`config.mk`:
```
export PLATFORM = asap7
export DESIGN_NAME = div_issue
export DESIGN_NICKNAME = d
export VERILOG_FILES = /design/src/rtl/div_issue.sv
export SDC_FILE = /design/constraint.sdc
export NUM_CORES = 1
export LEC_CHECK = 0
export BUFFER_PORTS_ARGS = -buffer_cell BUFx2_ASAP7_75t_R
export CORE_ASPECT_RATIO = 0.9
export CORE_MARGIN = 0.75
export CORE_UTILIZATION = 30
export CORNER = TC
export CTS_BUF_LIST = BUFx4_ASAP7_75t_R BUFx8_ASAP7_75t_R
export CTS_CLUSTER_SIZE = 25
export DETAILED_ROUTE_END_ITERATION = 7
export HOLD_SLACK_MARGIN = 8.0
export PLACE_DENSITY_LB_ADDON = 0.3
export SYNTH_ARGS = -nofsm -noshare
export SYNTH_HDL_FRONTEND = slang
export SYNTH_SLANG_ARGS = --single-unit
```
`constraint.sdc`:
```
# times in ps, capacitances in fF
create_clock -name clock -period 970 [get_ports clock]
set_clock_uncertainty 15 [all_clocks]
set_input_delay 194 -clock clock [delete_from_list [all_inputs] [get_ports clock]]
set_output_delay 194 -clock clock [all_outputs]
set_load 2 [all_outputs]
```
`src/rtl/div_issue.sv`:
```
// div_issue: issue/collect controller between ID and the 64-bit iterative divider (RV64M DIV/REM[U][W]).
// Define DIV_ISSUE_CACHE_EN to keep the last collected divider result and reuse it on an exact key match.
module div_issue #(
    parameter int XLEN  = 64,
    parameter int TAG_W = 5
) (
    input  logic             clock,
    input  logic             reset,
    input  logic             flush,
    input  logic             in_valid,
    output logic             in_ready,
    input  logic [1:0]       in_op,
    input  logic             in_w,
    input  logic [XLEN-1:0]  in_src1,
    input  logic [XLEN-1:0]  in_src2,
    input  logic [TAG_W-1:0] in_tag,
    output logic             div_id_valid,
    output logic             div_ena,
    output logic             div_signed,
    output logic             div_w,
    output logic [XLEN-1:0]  div_dividend,
    output logic [XLEN-1:0]  div_divisor,
    output logic             div_ex_ready,
    input  logic             div_valid,
    input  logic [XLEN-1:0]  div_quotient,
    input  logic [XLEN-1:0]  div_remainder,
    output logic             out_valid,
    input  logic             out_ready,
    output logic [XLEN-1:0]  out_result,
    output logic [TAG_W-1:0] out_tag,
    output logic             busy
);

    typedef enum logic [2:0] {
        S_IDLE   = 3'd0,
        S_LAUNCH = 3'd1,
        S_WAIT   = 3'd2,
        S_DONE   = 3'd3,
        S_DRAIN  = 3'd4
    } state_e;

    state_e           state_q, state_d;
    logic [1:0]       op_q, op_d;
    logic             w_q, w_d;
    logic             signed_q, signed_d;
    logic [XLEN-1:0]  dividend_q, dividend_d;
    logic [XLEN-1:0]  divisor_q, divisor_d;
    logic [XLEN-1:0]  result_q, result_d;
    logic [TAG_W-1:0] tag_q, tag_d;
    logic             launch_q;
    logic             ex_ready_q;
    logic             out_valid_q;
    logic             busy_q;

    logic             accept_s;
    logic             in_signed_s;
    logic [XLEN-1:0]  ext_dvd_s;
    logic [XLEN-1:0]  ext_dvs_s;
    logic [XLEN-1:0]  min_val_s;
    logic             div_zero_s;
    logic             overflow_s;
    logic             special_s;
    logic [XLEN-1:0]  spec_quot_s;
    logic [XLEN-1:0]  spec_rem_s;
    logic             cache_hit_s;
    logic [XLEN-1:0]  cache_res_s;

    function automatic logic [XLEN-1:0] ext_operand(input logic [XLEN-1:0] src,
                                                    input logic            w,
                                                    input logic            sgn);
        logic [XLEN-1:0] res;
        if (w) begin
            res = {{(XLEN-32){sgn & src[31]}}, src[31:0]};
        end else begin
            res = src;
        end
        return res;
    endfunction

    function automatic logic [XLEN-1:0] select_result(input logic [1:0]      op,
                                                      input logic            w,
                                                      input logic [XLEN-1:0] quot,
                                                      input logic [XLEN-1:0] rem);
        logic [XLEN-1:0] res;
        res = op[1] ? rem : quot;
        if (w) begin
            res = {{(XLEN-32){res[31]}}, res[31:0]};
        end else begin
            res = res;
        end
        return res;
    endfunction

    assign accept_s    = in_valid & in_ready;
    assign in_signed_s = ~in_op[0];
    assign ext_dvd_s   = ext_operand(in_src1, in_w, in_signed_s);
    assign ext_dvs_s   = ext_operand(in_src2, in_w, in_signed_s);

    // Most negative value of the active width, as it appears after sign extension
    assign min_val_s   = in_w ? {{(XLEN-32){1'b1}}, 32'h8000_0000} : {1'b1, {(XLEN-1){1'b0}}};
    assign div_zero_s  = (ext_dvs_s == {XLEN{1'b0}});
    assign overflow_s  = in_signed_s & (ext_dvd_s == min_val_s) & (ext_dvs_s == {XLEN{1'b1}});
    assign special_s   = div_zero_s | overflow_s;
    assign spec_quot_s = div_zero_s ? {XLEN{1'b1}} : ext_dvd_s;
    assign spec_rem_s  = div_zero_s ? ext_dvd_s : {XLEN{1'b0}};

`ifdef DIV_ISSUE_CACHE_EN
    logic            cache_valid_q;
    logic [XLEN-1:0] cache_dvd_q;
    logic [XLEN-1:0] cache_dvs_q;
    logic            cache_signed_q;
    logic            cache_w_q;
    logic [XLEN-1:0] cache_quot_q;
    logic [XLEN-1:0] cache_rem_q;
    logic            cache_wr_s;

    assign cache_hit_s = cache_valid_q & (cache_dvd_q == ext_dvd_s) & (cache_dvs_q == ext_dvs_s)
                       & (cache_signed_q == in_signed_s) & (cache_w_q == in_w);
    assign cache_res_s = select_result(in_op, in_w, cache_quot_q, cache_rem_q);
    assign cache_wr_s  = (state_q == S_WAIT) & div_valid & ~flush;
`else
    assign cache_hit_s = 1'b0;
    assign cache_res_s = {XLEN{1'b0}};
`endif

    // Next-state and datapath capture for the issue/collect FSM
    always_comb begin
        state_d    = state_q;
        op_d       = op_q;
        w_d        = w_q;
        signed_d   = signed_q;
        dividend_d = dividend_q;
        divisor_d  = divisor_q;
        result_d   = result_q;
        tag_d      = tag_q;
        case (state_q)
            S_IDLE: begin
                if (accept_s) begin
                    op_d       = in_op;
                    w_d        = in_w;
                    signed_d   = in_signed_s;
                    dividend_d = ext_dvd_s;
                    divisor_d  = ext_dvs_s;
                    tag_d      = in_tag;
                    if (special_s) begin
                        result_d = select_result(in_op, in_w, spec_quot_s, spec_rem_s);
                        state_d  = S_DONE;
                    end else if (cache_hit_s) begin
                        result_d = cache_res_s;
                        state_d  = S_DONE;
                    end else begin
                        state_d  = S_LAUNCH;
                    end
                end else begin
                    state_d = S_IDLE;
                end
            end
            S_LAUNCH: begin
                if (flush) begin
                    state_d = S_DRAIN;
                end else begin
                    state_d = S_WAIT;
                end
            end
            S_WAIT: begin
                if (div_valid) begin
                    if (flush) begin
                        state_d = S_IDLE;
                    end else begin
                        result_d = select_result(op_q, w_q, div_quotient, div_remainder);
                        state_d  = S_DONE;
                    end
                end else if (flush) begin
                    state_d = S_DRAIN;
                end else begin
                    state_d = S_WAIT;
                end
            end
            S_DONE: begin
                if (flush || out_ready) begin
                    state_d = S_IDLE;
                end else begin
                    state_d = S_DONE;
                end
            end
            S_DRAIN: begin
                if (div_valid) begin
                    state_d = S_IDLE;
                end else begin
                    state_d = S_DRAIN;
                end
            end
            default: begin
                state_d = S_IDLE;
            end
        endcase
    end

    // State, operand/result registers and registered handshake outputs
    always_ff @(posedge clock or posedge reset) begin
        if (reset) begin
            state_q     <= S_IDLE;
            op_q        <= 2'd0;
            w_q         <= 1'b0;
            signed_q    <= 1'b0;
            dividend_q  <= {XLEN{1'b0}};
            divisor_q   <= {XLEN{1'b0}};
            result_q    <= {XLEN{1'b0}};
            tag_q       <= {TAG_W{1'b0}};
            launch_q    <= 1'b0;
            ex_ready_q  <= 1'b0;
            out_valid_q <= 1'b0;
            busy_q      <= 1'b0;
`ifdef DIV_ISSUE_CACHE_EN
            cache_valid_q  <= 1'b0;
            cache_dvd_q    <= {XLEN{1'b0}};
            cache_dvs_q    <= {XLEN{1'b0}};
            cache_signed_q <= 1'b0;
            cache_w_q      <= 1'b0;
            cache_quot_q   <= {XLEN{1'b0}};
            cache_rem_q    <= {XLEN{1'b0}};
`endif
        end else begin
            state_q     <= state_d;
            op_q        <= op_d;
            w_q         <= w_d;
            signed_q    <= signed_d;
            dividend_q  <= dividend_d;
            divisor_q   <= divisor_d;
            result_q    <= result_d;
            tag_q       <= tag_d;
            launch_q    <= (state_d == S_LAUNCH);
            ex_ready_q  <= (state_d == S_WAIT) || (state_d == S_DRAIN);
            out_valid_q <= (state_d == S_DONE);
            busy_q      <= (state_d != S_IDLE);
`ifdef DIV_ISSUE_CACHE_EN
            // Only a normally collected result refreshes the cache
            if (cache_wr_s) begin
                cache_valid_q  <= 1'b1;
                cache_dvd_q    <= dividend_q;
                cache_dvs_q    <= divisor_q;
                cache_signed_q <= signed_q;
                cache_w_q      <= w_q;
                cache_quot_q   <= div_quotient;
                cache_rem_q    <= div_remainder;
            end
`endif
        end
    end

    assign in_ready     = (state_q == S_IDLE) & ~flush;
    assign div_id_valid = launch_q;
    assign div_ena      = launch_q;
    assign div_signed   = signed_q;
    assign div_w        = w_q;
    assign div_dividend = dividend_q;
    assign div_divisor  = divisor_q;
    assign div_ex_ready = ex_ready_q;
    assign out_valid    = out_valid_q;
    assign out_result   = result_q;
    assign out_tag      = tag_q;
    assign busy         = busy_q;

endmodule

```
==> summary.txt, run 1 <==
Run status
  • Outcome: completed

Clock tree
  • CTS buffer count: 28
  • Later-pin clock latency in the skew report: around 85 ps
  • Hold_buf cts: 0
  • Max Root-Sink Buffers: 3
  • Root Driver: BUFx8
  • TritonCTS clock tree: done
  • Clock sinks: 207
  • Postcts setup bufs: 0
  • H-Tree Depth: 1
  • Post-CTS sizing: 0
  • Clk pin slew, worst setup/hold paths: 14 ps

Logic synthesis
  • Yosys top cell by area: DFFASRHQNx1
  • Xor and xnor area share after synthesis: 0.000929
  • Compound-gate portion of the synthesized area: 0.319
  • Syn Inst Count: around 1500
  • Syn. warnings: 1
  • Mapped Area: 188 um^2
  • Synthesized-area fraction occupied by adder cells: 0.000697
  • Largest family of logic cells by synthesized area: compound AO/OA/AOI/OAI gates
  • Distinct cells, synth: 33
  • Register area share after synthesis: 0.417
  • Synth Register Bits: between 200 and 250
  • Simple-gate portion of the synthesized area: 0.141
  • Area contributors post-synth: DFFASRHQNx1 42%, AO21x1 8.3%, INVx1 6.5%
  • Syn Area/Cell: approximately 0.13 um^2
  • Yosys top cell area share: 0.417

Placement
  • GPL Wtd Cong: 0.576
  • IO buf count: 474
  • Area of placed instances: 229 um^2
  • Post-DP HPWL: roughly 4.5 mm
  • Placement Setup Slack: 201 ps

Setup path
  • CP Launch Type: input pin
  • Arr. time, crit path: about 730 ps
  • Crit. End Element: flop
  • RR Endpoint: out_result[4]
  • Crit-path slowest cell: AND2x2
  • RR Startpoint: state_q[0]
  • CP Cell Sequence: BUFx2, AND2x2, NAND2x1, AND3x1, AND3x1, AOI21x1, BUFx3, AND2x2, OAI21x1
  • Critical path class: input pin to flop
  • Crit path max-delay family: simple AND/OR/NAND/NOR gates
  • Crit path buf inv count: 2
  • Worst path required time: 1013 ps
  • CP max stage delay: between 90 and 100 ps
  • Internal reg-to-reg setup slack: roughly 400 ps
  • Worst reg2reg path depth: 7
  • Crit path max fanout: between 60 and 70

Floorplan
  • Die footprint: 705 um^2
  • Die width: ~28 um
  • # rows: 87
  • Total core area: roughly 620 um^2
  • Vert. Die Dim: between 20 and 30 um
  • Starting Density: 0.304
  • Io pins: ~480

Job
  • Max cap viols: 0

Cells and area
  • Area Growth Syn to Fin: 25.6%
  • Design area: roughly 240 um^2
  • Diodes inserted: 0
  • Layout Nets: about 2300
  • Layout cell share with drive strength beyond 1: 0.413

Routing
  • Vias: approximately 17000
  • Wire per inst: between 2 and 3 um
  • Drt total wl: 6.37 mm
  • Antenna Nets Post-Route: 0
  • Drt via density: ~7.4
  • DR iter-0 viols: between 400 and 500
  • First-pass iteration count of the detailed router: 4
  • DRC: 0

STA
  • Final Max Slew Viols: 0
  • Minimum clock period: roughly 690 ps
  • # setup viols final: 0
  • Fin. Hold Viols: 0
  • Max-slew headroom: 0.0769
  • Max Clk Rate: roughly 1400 MHz
  • Slew @ Worst Pin: about 300 ps
  • Tcrit/Tclk final: 0.713
  • RSZ-0062 raised after global routing: false
  • Setup tns final: 0 ps
  • Worst setup margin: 278 ps

GRT
  • GR Overflow Total: 0
  • Vias in the first global route: around 16000
  • First-pass GRT wire length: between 9 and 10 mm
  • Largest net degree at the start of global routing: 137
  • GRT Total Usage: 0.105

Min path
  • Worst Hold Path EP: div_divisor[40]
  • Hold Path Depth: 1
  • Hold path startpoint: div_divisor[40]
  • Worst min-delay path class: flop to flop

Power
  • Pleak: around 0.17 uW
  • PD cells: about 5600 nW/um^2
  • VDD IR-drop max: between 0.001 and 0.0015 V
  • Total Power: between 1000 and 1500 uW
[worst max-delay path by stage]
| stage | startpoint | end | slack, ps | depth (start not counted) |
|---|---|---|---|---|
| 2_1_floorplan | reset | busy | 193 | 1 |
| 3_3_place_gp | in_w | out_result[21] | 209 | 9 |
| 3_5_place_dp | in_w | out_result[10] | 201 | 9 |
| 4_1_cts | in_w | out_result[10] | 289 | 9 |
| 5_1_grt | in_w | out_result[4] | 260 | 9 |
| 6_report | in_w | out_result[0] | 278 | 9 |
[through the flow]
stage	std cells	hold WS, ps	util
finish	2287	42.3	0.381
CTS	2287	43.1	0.381
global placement	2240	42.9	0.370
floorplan	1667	41.0	-
global route	2287	44.1	0.381
detailed placement	2240	42.9	0.370
[state kept, by name, summed over array words and instances (netlist names), 3 cells and up]
name          count
div_dividend     64
div_divisor      64
out_result       64
out_tag           5
state_q           3
[where the power goes]
part | switching, uW | internal [uW]
Clock | 97.1 | 141
Combinational | 315 | 294
Sequential | 60.3 | 408
Total | 472 | 843
[layer usage]
layer | track usage | wire length (um) | vias up
M1 | - | - | 5976
M5 | 0.0359 | 383 | 0
M7 | 0 | 0 | -
M3 | 0.203 | 2950 | 1450
M2 | 0.246 | 2320 | 9188
M6 | 0 | 0 | 0
M4 | 0.0286 | 708 | 379
[worst reg2reg max path, delay by kind of cell (launching register included)]
family	cells	stage delay [ps]
and+or+nand+nor	4	278
AOI/OAI and AO/OA	2	112
DFF	1	80
buffers and inverters	1	56
[kinds of logic (layout without fill, tap and decap cells)]
| family | count (synthesis) | in the layout |
|---|---|---|
| buffers and inverters | 416 | 818 |
| and+or+nand+nor | 285 | 285 |
| DFF | 207 | 207 |
| adders and majority gates | 1 | 1 |
| other | 1 | 207 |
| xor gates and xnor gates | 1 | 1 |
| AOI/OAI and AO/OA | 550 | 550 |
[placed cells by master (no fill, tap or decap), drive strengths merged]
cell type	synthesis	final
NOR3	4	4
AND2	71	71
AO221	32	32
AO32	34	34
NAND2	6	6
NAND3	1	1
OR2	66	66
NOR2	8	8
AO31	2	2
OAI21	32	32
OA211	94	94
OR4	22	22
AND5	12	12
OR5	9	9
AND4	10	10
OA21	78	78
MAJ	1	1
DFFASRHQN	207	207
INV	282	284
TIEHI	1	207
AO22	2	2
OR3	67	67
AND3	9	9
AO21	179	179
BUF	134	534
AOI22	31	31
XNOR2	1	1
AOI21	65	65
AO211	1	1
[Yosys cell counts, drive strengths merged]
cell,n
AOI21,65
OR3,67
AOI22,31
OR5,9
AO21,179
INV,282
BUF,134
AO211,1
AO221,32
AO31,2
NAND2,6
OR4,22
NAND3,1
AND2,71
MAJ,1
NOR3,4
OR2,66
XNOR2,1
TIEHI,1
OA211,94
AND4,10
DFFASRHQN,207
AND5,12
OA21,78
AND3,9
AO32,34
OAI21,32
AO22,2
NOR2,8
[final cells by class]
type	instances	area, um^2
Fill cell	3165	384
Multi-Input combinational cell	837	86.9
Sequential cell	207	78.5
Timing Repair Buffer	489	36.1
Inverter	282	12.4
Tie cell	207	9.05
Clock buffer	45	7.22
Tap cell	218	6.36
Clock inverter	2	0.131
(Power assumes the default switching activity.)
==> inputs of run 2 (changes only) <==
==> constraint.sdc (replaced) <==
# times in ps, capacitances in fF
create_clock -name clock -period 620 [get_ports clock]
set_clock_uncertainty 15 [all_clocks]
set_input_delay 124 -clock clock [delete_from_list [all_inputs] [get_ports clock]]
set_output_delay 124 -clock clock [all_outputs]
set_load 2 [all_outputs]
==> run 2 against run 1 <==
Routed wire length rose by 1.0%; cell area rose by 0.71%; sequential cell count did not move; hold slack barely moved; utilization rose by 0.27 points; final cell count rose by 0.70%; largest cell class unchanged; critical endpoint is now in_ready; via count rose by 0.41%.
==> summary.txt, run 2 (same netlist as run 1, synthesis figures left out) <==
Floorplan
  • # rows: 87 (unchanged)
  • Io pins: 475 (unchanged)
  • Starting Density: 0.304 (unchanged)
  • Total core area: 620 um^2 (unchanged)
  • Vert. Die Dim: 25.3 um (unchanged)
  • Die footprint: 705 um^2 (unchanged)
  • Die width: 27.9 um (unchanged)

Cells and area
  • Area Growth Syn to Fin: 26.5%
  • Fill cells: 3212 (+1.5%)
  • Layout Nets: 2337 (+0.65%)
  • Layout cell share with drive strength beyond 1: 0.417 (+0.00451)
  • Commonest non-fill, non-tap cell in the layout: BUFx2
  • Diodes inserted: 0 (unchanged)
  • Most frequent cells in the layout: 474 x BUFx2, 279 x INVx1, 207 x DFFASRHQNx1, 207 x TIEHIx1, 178 x AO21x1

Clock tree
  • H-Tree Depth: 1 (unchanged)
  • Clk pin slew, worst setup/hold paths: 15 ps (about the same)
  • Later-pin clock latency in the skew report: 85 ps (about the same)
  • Max Root-Sink Buffers: 3 (unchanged)
  • CTS buffer count: 27 (-3.6%)
  • Clock sinks: 207 (unchanged)
  • TritonCTS clock tree: done
  • Postcts setup bufs: 0 (unchanged)
  • Hold_buf cts: 0 (unchanged)
  • Root Driver: BUFx8
  • Post-CTS sizing: 0 (unchanged)

Placement
  • IO buf count: 474 (unchanged)
  • GPL Wtd Cong: 0.573 (-0.47%)
  • Post-DP HPWL: 4.69 mm (+3.3%)
  • Placement Setup Slack: 66.8 ps (-134 ps)

Setup path
  • CP Launch Type: flop
  • Crit path buf inv count: 2 (unchanged)
  • Crit-path slowest cell: DFFASRHQNx1
  • Crit path max fanout: 64 (-1.5%)
  • Worst path required time: 481 ps (-532 ps)
  • CP Cell Sequence: AND2x2, AND3x1, BUFx6f, BUFx2
  • Critical path class: flop to primary output
  • Arr. time, crit path: 406 ps (-329 ps)
  • CP max stage delay: 81 ps (-12 ps)
  • Crit. End Element: primary output
  • Crit path max-delay family: simple AND/OR/NAND/NOR gates

Routing
  • Vias: 17062 (+0.41%)
  • Antenna Nets Post-Route: 0 (unchanged)
  • Drt total wl: 6.43 mm (+1.0%)
  • DR iter-0 viols: 578 (+42%)
  • DRC: 0 (unchanged)
  • First-pass iteration count of the detailed router: 6 (+2)
  • Wire per inst: 2.79 um (+0.30%)
  • Drt via density: 7.41 (-0.29%)

Job
  • Max cap viols: 0 (unchanged)

Power
  • P_int: 1320 uW (+57%)
  • Sequential Power Share: 0.354 (-0.002)
  • Pleak: 0.169 uW (+1.8%)
  • PD cells: 8640 nW/um^2 (+55%)
  • VDD IR-drop max: 0.00279 V (+90%)
  • Clock share of power: 0.181 (about the same)
  • Switching Fraction: 0.358 (-0.000581)
  • Logic pwr share: 0.465 (+0.002)
  • NetSw: 738 uW (+56%)

GRT
  • Vias in the first global route: 15920 (+2.6%)
  • GR Overflow Total: 0 (unchanged)
  • First-pass GRT wire length: 9.37 mm (+1.5%)
  • GRT Total Usage: 0.107 (+0.00189)
  • Largest net degree at the start of global routing: 94 (-31%)

STA
  • Slew @ Worst Pin: 255 ps (-40.3 ps)
  • Max Clk Rate: roughly 1800 MHz
  • # setup viols final: 0 (unchanged)
  • Max-slew headroom: 0.203 (+0.126)
  • Fin. Hold Viols: 0 (unchanged)
  • Final Max Slew Viols: 0 (unchanged)
  • Setup tns final: 0 ps (unchanged)
  • Minimum clock period: 545 ps
  • RSZ-0062 raised after global routing: false
  • Tcrit/Tclk final: 0.878
  • Worst setup margin: 75.4 ps (-203 ps)

Min path
  • Worst min-delay path class: flop to flop

Run status
  • Outcome: completed
## run 2: cell types whose count changed in the layout (fill, tap and decap cells not counted), sizes merged
cell  previous run  this run
BUF            534       549
INV            284       285
## run 2: worst register-to-register path, delay by kind of cell, from the launching register on
family                 cells  stage delay, ps
AOI/OAI and AO/OA          3             157
buffers and inverters      1              61
DFF                        1              82
and+or+nand+nor            4             175
## run 2: path summary, 6_finish.rpt
kind                             startpoint                to  slack (ps)  cells after the start
max                              state_q[0]          in_ready          75                      4
min                        div_dividend[44]  div_dividend[44]          42                      1
max reg2reg                      state_q[0]    out_result[35]         110                      8
min reg2reg                div_dividend[44]  div_dividend[44]          42                      1
max in group asynchronous             reset  div_dividend[23]         391                      3
min in group asynchronous             reset  div_dividend[46]          45                      2
## run 2: power by group through the flow
stage	Clock (uW)	Combinational (uW)	Sequential, uW
finish	372	958	728
floorplan	0	662	723
global placement	0	956	736
global route	390	1000	738
CTS	377	964	729
detailed placement	0	962	736
## run 2: metrics by stage
| stage | power [uW] | cells | util | instance area, um^2 | hold slack [ps] |
|---|---|---|---|---|---|
| after CTS | 2070 | 2303 | 0.384 | 238 | 41.0 |
| after detailed placement | 1700 | 2256 | 0.372 | 231 | 42.9 |
| after global routing | 2130 | 2303 | 0.384 | 238 | 38.8 |
| after floorplan | 1390 | 1667 | - | 197 | 41.0 |
| final | 2060 | 2303 | 0.384 | 238 | 42.3 |
| after global placement | 1690 | 2256 | 0.372 | 231 | 42.9 |
## run 2: layout make-up
class                           instances  area [um^2]  share of cell area
Inverter                              282         12.4              0.0522
Timing Repair Buffer                  505         37.7               0.158
Multi-Input combinational cell        837         86.9               0.365
Tie cell                              207         9.05              0.0380
Clock inverter                          3        0.190            0.000795
Tap cell                              218         6.36              0.0267
Clock buffer                           44         7.19              0.0302
Sequential cell                       207         78.5               0.329
## run 2: layer usage
layer / vias up / track usage / routed length (um)
M7: - / 0 / 0
M6: 0 / 0 / 0
M5: 0 / 0.0369 / 394
M4: 390 / 0.0314 / 741
M3: 1407 / 0.205 / 2960
M2: 9258 / 0.250 / 2340
M1: 6007 / - / -
==> inputs of run 3 (changes only) <==
--- a/config.mk
+++ b/config.mk
@@ -15,6 +15,7 @@
 export DETAILED_ROUTE_END_ITERATION = 7
 export HOLD_SLACK_MARGIN = 8.0
 export PLACE_DENSITY_LB_ADDON = 0.3
+export SLEW_MARGIN = 30
 export SYNTH_ARGS = -nofsm -noshare
 export SYNTH_HDL_FRONTEND = slang
 export SYNTH_SLANG_ARGS = --single-unit
==> constraint.sdc (replaced) <==
# times in ps, capacitances in fF
create_clock -name clock -period 600 [get_ports clock]
set_clock_uncertainty 15 [all_clocks]
set_input_delay 120 -clock clock [delete_from_list [all_inputs] [get_ports clock]]
set_output_delay 120 -clock clock [all_outputs]
set_load 2 [all_outputs]
==> run 3 against run 2 <==
Die area unchanged; largest cell class unchanged; sequential power up 3.4%; hold slack worse by 0.64 ps; critical path type is now input pin to flop; critical endpoint is now out_result[32]; sequential cell count unchanged; setup slack better by 51 ps; final cell count up 0.17%; non-clock buffer count up 1.
==> summary.txt, run 3 (same netlist as run 1, synthesis figures left out) <==
Run status
  • Outcome: completed

Job
  • Max cap viols: 0 (unchanged)

Floorplan
  • Starting Density: 0.304 (unchanged)
  • Die width: 27.9 um (unchanged)
  • Die footprint: 705 um^2 (unchanged)
  • Io pins: 475 (unchanged)
  • Vert. Die Dim: 25.3 um (unchanged)
  • Total core area: 620 um^2 (unchanged)
  • # rows: 87 (unchanged)

Cells and area
  • Layout Nets: 2339 (+0.086%)
  • Fill cells: 3155 (-1.8%)
  • Commonest non-fill, non-tap cell in the layout: BUFx2
  • FF+latch area: 78.5 um^2 (unchanged)
  • Layout cell share with drive strength beyond 1: 0.418 (+0.00112)
  • Most frequent cells in the layout: 474 x BUFx2, 279 x INVx1, 207 x DFFASRHQNx1, 207 x TIEHIx1, 178 x AO21x1
  • Diodes inserted: 0 (unchanged)
  • Footprint of the multi-input gates: 86.9 um^2 (unchanged)
  • Post-Layout Cell Count: 2307 (+0.17%)
  • Area Growth Syn to Fin: 27.3%

Clock tree
  • Later-pin clock latency in the skew report: 85 ps (about the same)
  • Clk pin slew, worst setup/hold paths: 16 ps (about the same)
  • TritonCTS clock tree: done
  • Post-CTS sizing: 0 (unchanged)
  • Hold_buf cts: 0 (unchanged)
  • Root Driver: BUFx8
  • Max Root-Sink Buffers: 3 (unchanged)
  • CTS buffer count: 28 (+3.7%)
  • Clock sinks: 207 (unchanged)
  • Postcts setup bufs: 0 (unchanged)
  • H-Tree Depth: 1 (unchanged)

Placement
  • IO buf count: 474 (unchanged)
  • GPL Wtd Cong: 0.565 (-1.5%)
  • Dpl cells: 2255 (-0.044%)
  • Post-DP HPWL: 4.59 mm (-2.1%)

Routing
  • Wire per inst: 2.76 um (-1.0%)
  • Antenna Nets Post-Route: 0 (unchanged)
  • Vias: 16940 (-0.72%)
  • First-pass iteration count of the detailed router: 4 (-2)
  • Drt total wl: 6.38 mm (-0.87%)
  • DRC: 0 (unchanged)
  • DR iter-0 viols: 483 (-16%)
  • Drt via density: 7.34 (-0.89%)

GRT
  • Largest net degree at the start of global routing: 137 (+46%)
  • First-pass GRT wire length: 9.25 mm (-1.2%)
  • Gr busiest metal: M2
  • GRT Total Usage: 0.105 (-0.00125)
  • GRT M3 Usage: 0.205 (+0.000210)
  • M2 global-route usage: 0.244 (-0.00503)
  • Vias in the first global route: 15785 (-0.85%)
  • Grt M4 use: 0.0298 (-0.00165)
  • GR Overflow Total: 0 (unchanged)

STA
  • Tcrit/Tclk final: 0.789
  • # setup viols final: 0 (unchanged)
  • Max-slew headroom: 0.333 (+0.131)
  • Minimum clock period: around 470 ps
  • Max Clk Rate: 2110 MHz
  • Final Max Slew Viols: 0 (unchanged)
  • RSZ-0062 raised after global routing: false
  • Fin. Hold Viols: 0 (unchanged)
  • Slew @ Worst Pin: 213 ps (-41.8 ps)
  • Setup tns final: 0 ps (unchanged)

Power
  • P_int: 1380 uW (+4.3%)
  • Switching Fraction: 0.357 (-0.00132)
  • NetSw: 765 uW (+3.8%)
  • VDD IR-drop max: 0.00239 V (-14%)
  • PD cells: 8940 nW/um^2 (+3.5%)
  • Pleak: 0.172 uW (+2.0%)
  • Clock share of power: 0.185 (+0.004)
  • Logic pwr share: 0.464 (about the same)
  • Total Power: 2140 uW (+4.1%)
  • Sequential Power Share: 0.351 (-0.003)

Setup path
  • CP Launch Type: input pin
  • Crit. End Element: flop
  • Arr. time, crit path: 522 ps (+117 ps)
  • Critical path class: input pin to flop
  • Worst path required time: 649 ps (+168 ps)
  • Crit path max fanout: 64 (unchanged)

Min path
  • Worst min-delay path class: input pin to flop
[run 3: changes by cell type in the layout (fill, tap and decap cells not counted), sizes merged]
cell	previous run	this run
BUF	549	551
INV	285	287
[run 3: critical path: stages]
cell	delay (ps)
BUFx2	33
INVx3	47
AND2x2	45
OR5x1	58
AOI21x1	23
AND3x1	30
BUFx6f	29
OR3x1	35
OA211x2	26
[run 3: per-layer routing]
metal  share of wire  routed length (um)
M5             0.062                 393
M6                 0                   0
M3              0.46                2960
M2              0.35                2200
M4              0.13                 821
M7                 0                   0
[run 3: per-stage QoR]
| stage | hold WS, ps | instance area, um^2 | util | setup slack, ps |
|---|---|---|---|---|
| floorplan | 41.0 | 197 | - | 170 |
| global placement | 43.0 | 231 | 0.372 | 77.6 |
| detailed placement | 43.0 | 231 | 0.373 | 71.7 |
| CTS | 37.1 | 239 | 0.385 | 162 |
| global route | 34.4 | 240 | 0.387 | 113 |
| finish | 41.6 | 240 | 0.387 | 127 |
[run 3: area by class of cell]
| type | count | area share |
|---|---|---|
| well taps | 218 | 0.0265 |
| clock buffers | 45 | 0.0310 |
| tie cells | 207 | 0.0378 |
| flip-flops and latches | 207 | 0.327 |
| clock inverters | 5 | 0.00134 |
| multi-input cells | 837 | 0.362 |
| repair buffers | 506 | 0.162 |
| inverters | 282 | 0.0519 |
[run 3: power groups by stage]
stage          Combinational, uW  Sequential (uW)  Clock (uW)
6_report                     994              753         397
5_1_grt                     1040              763         418
4_1_cts                      997              753         403
3_5_place_dp                 993              761           0
3_3_place_gp                 986              760           0
2_1_floorplan                684              747           0
[run 3: worst paths after layout]
kind                                       from               end  slack, ps  depth (start not counted)
worst min-delay path                  in_tag[0]        out_tag[0]         42                          2
min in group asynchronous                 reset  div_dividend[49]         43                          2
worst max register to register       state_q[0]    out_result[32]        164                          7
worst min register to register  div_divisor[41]   div_divisor[41]         42                          1
max in group asynchronous                 reset    out_result[11]        375                          3
worst max-delay path                       in_w    out_result[32]        127                          9
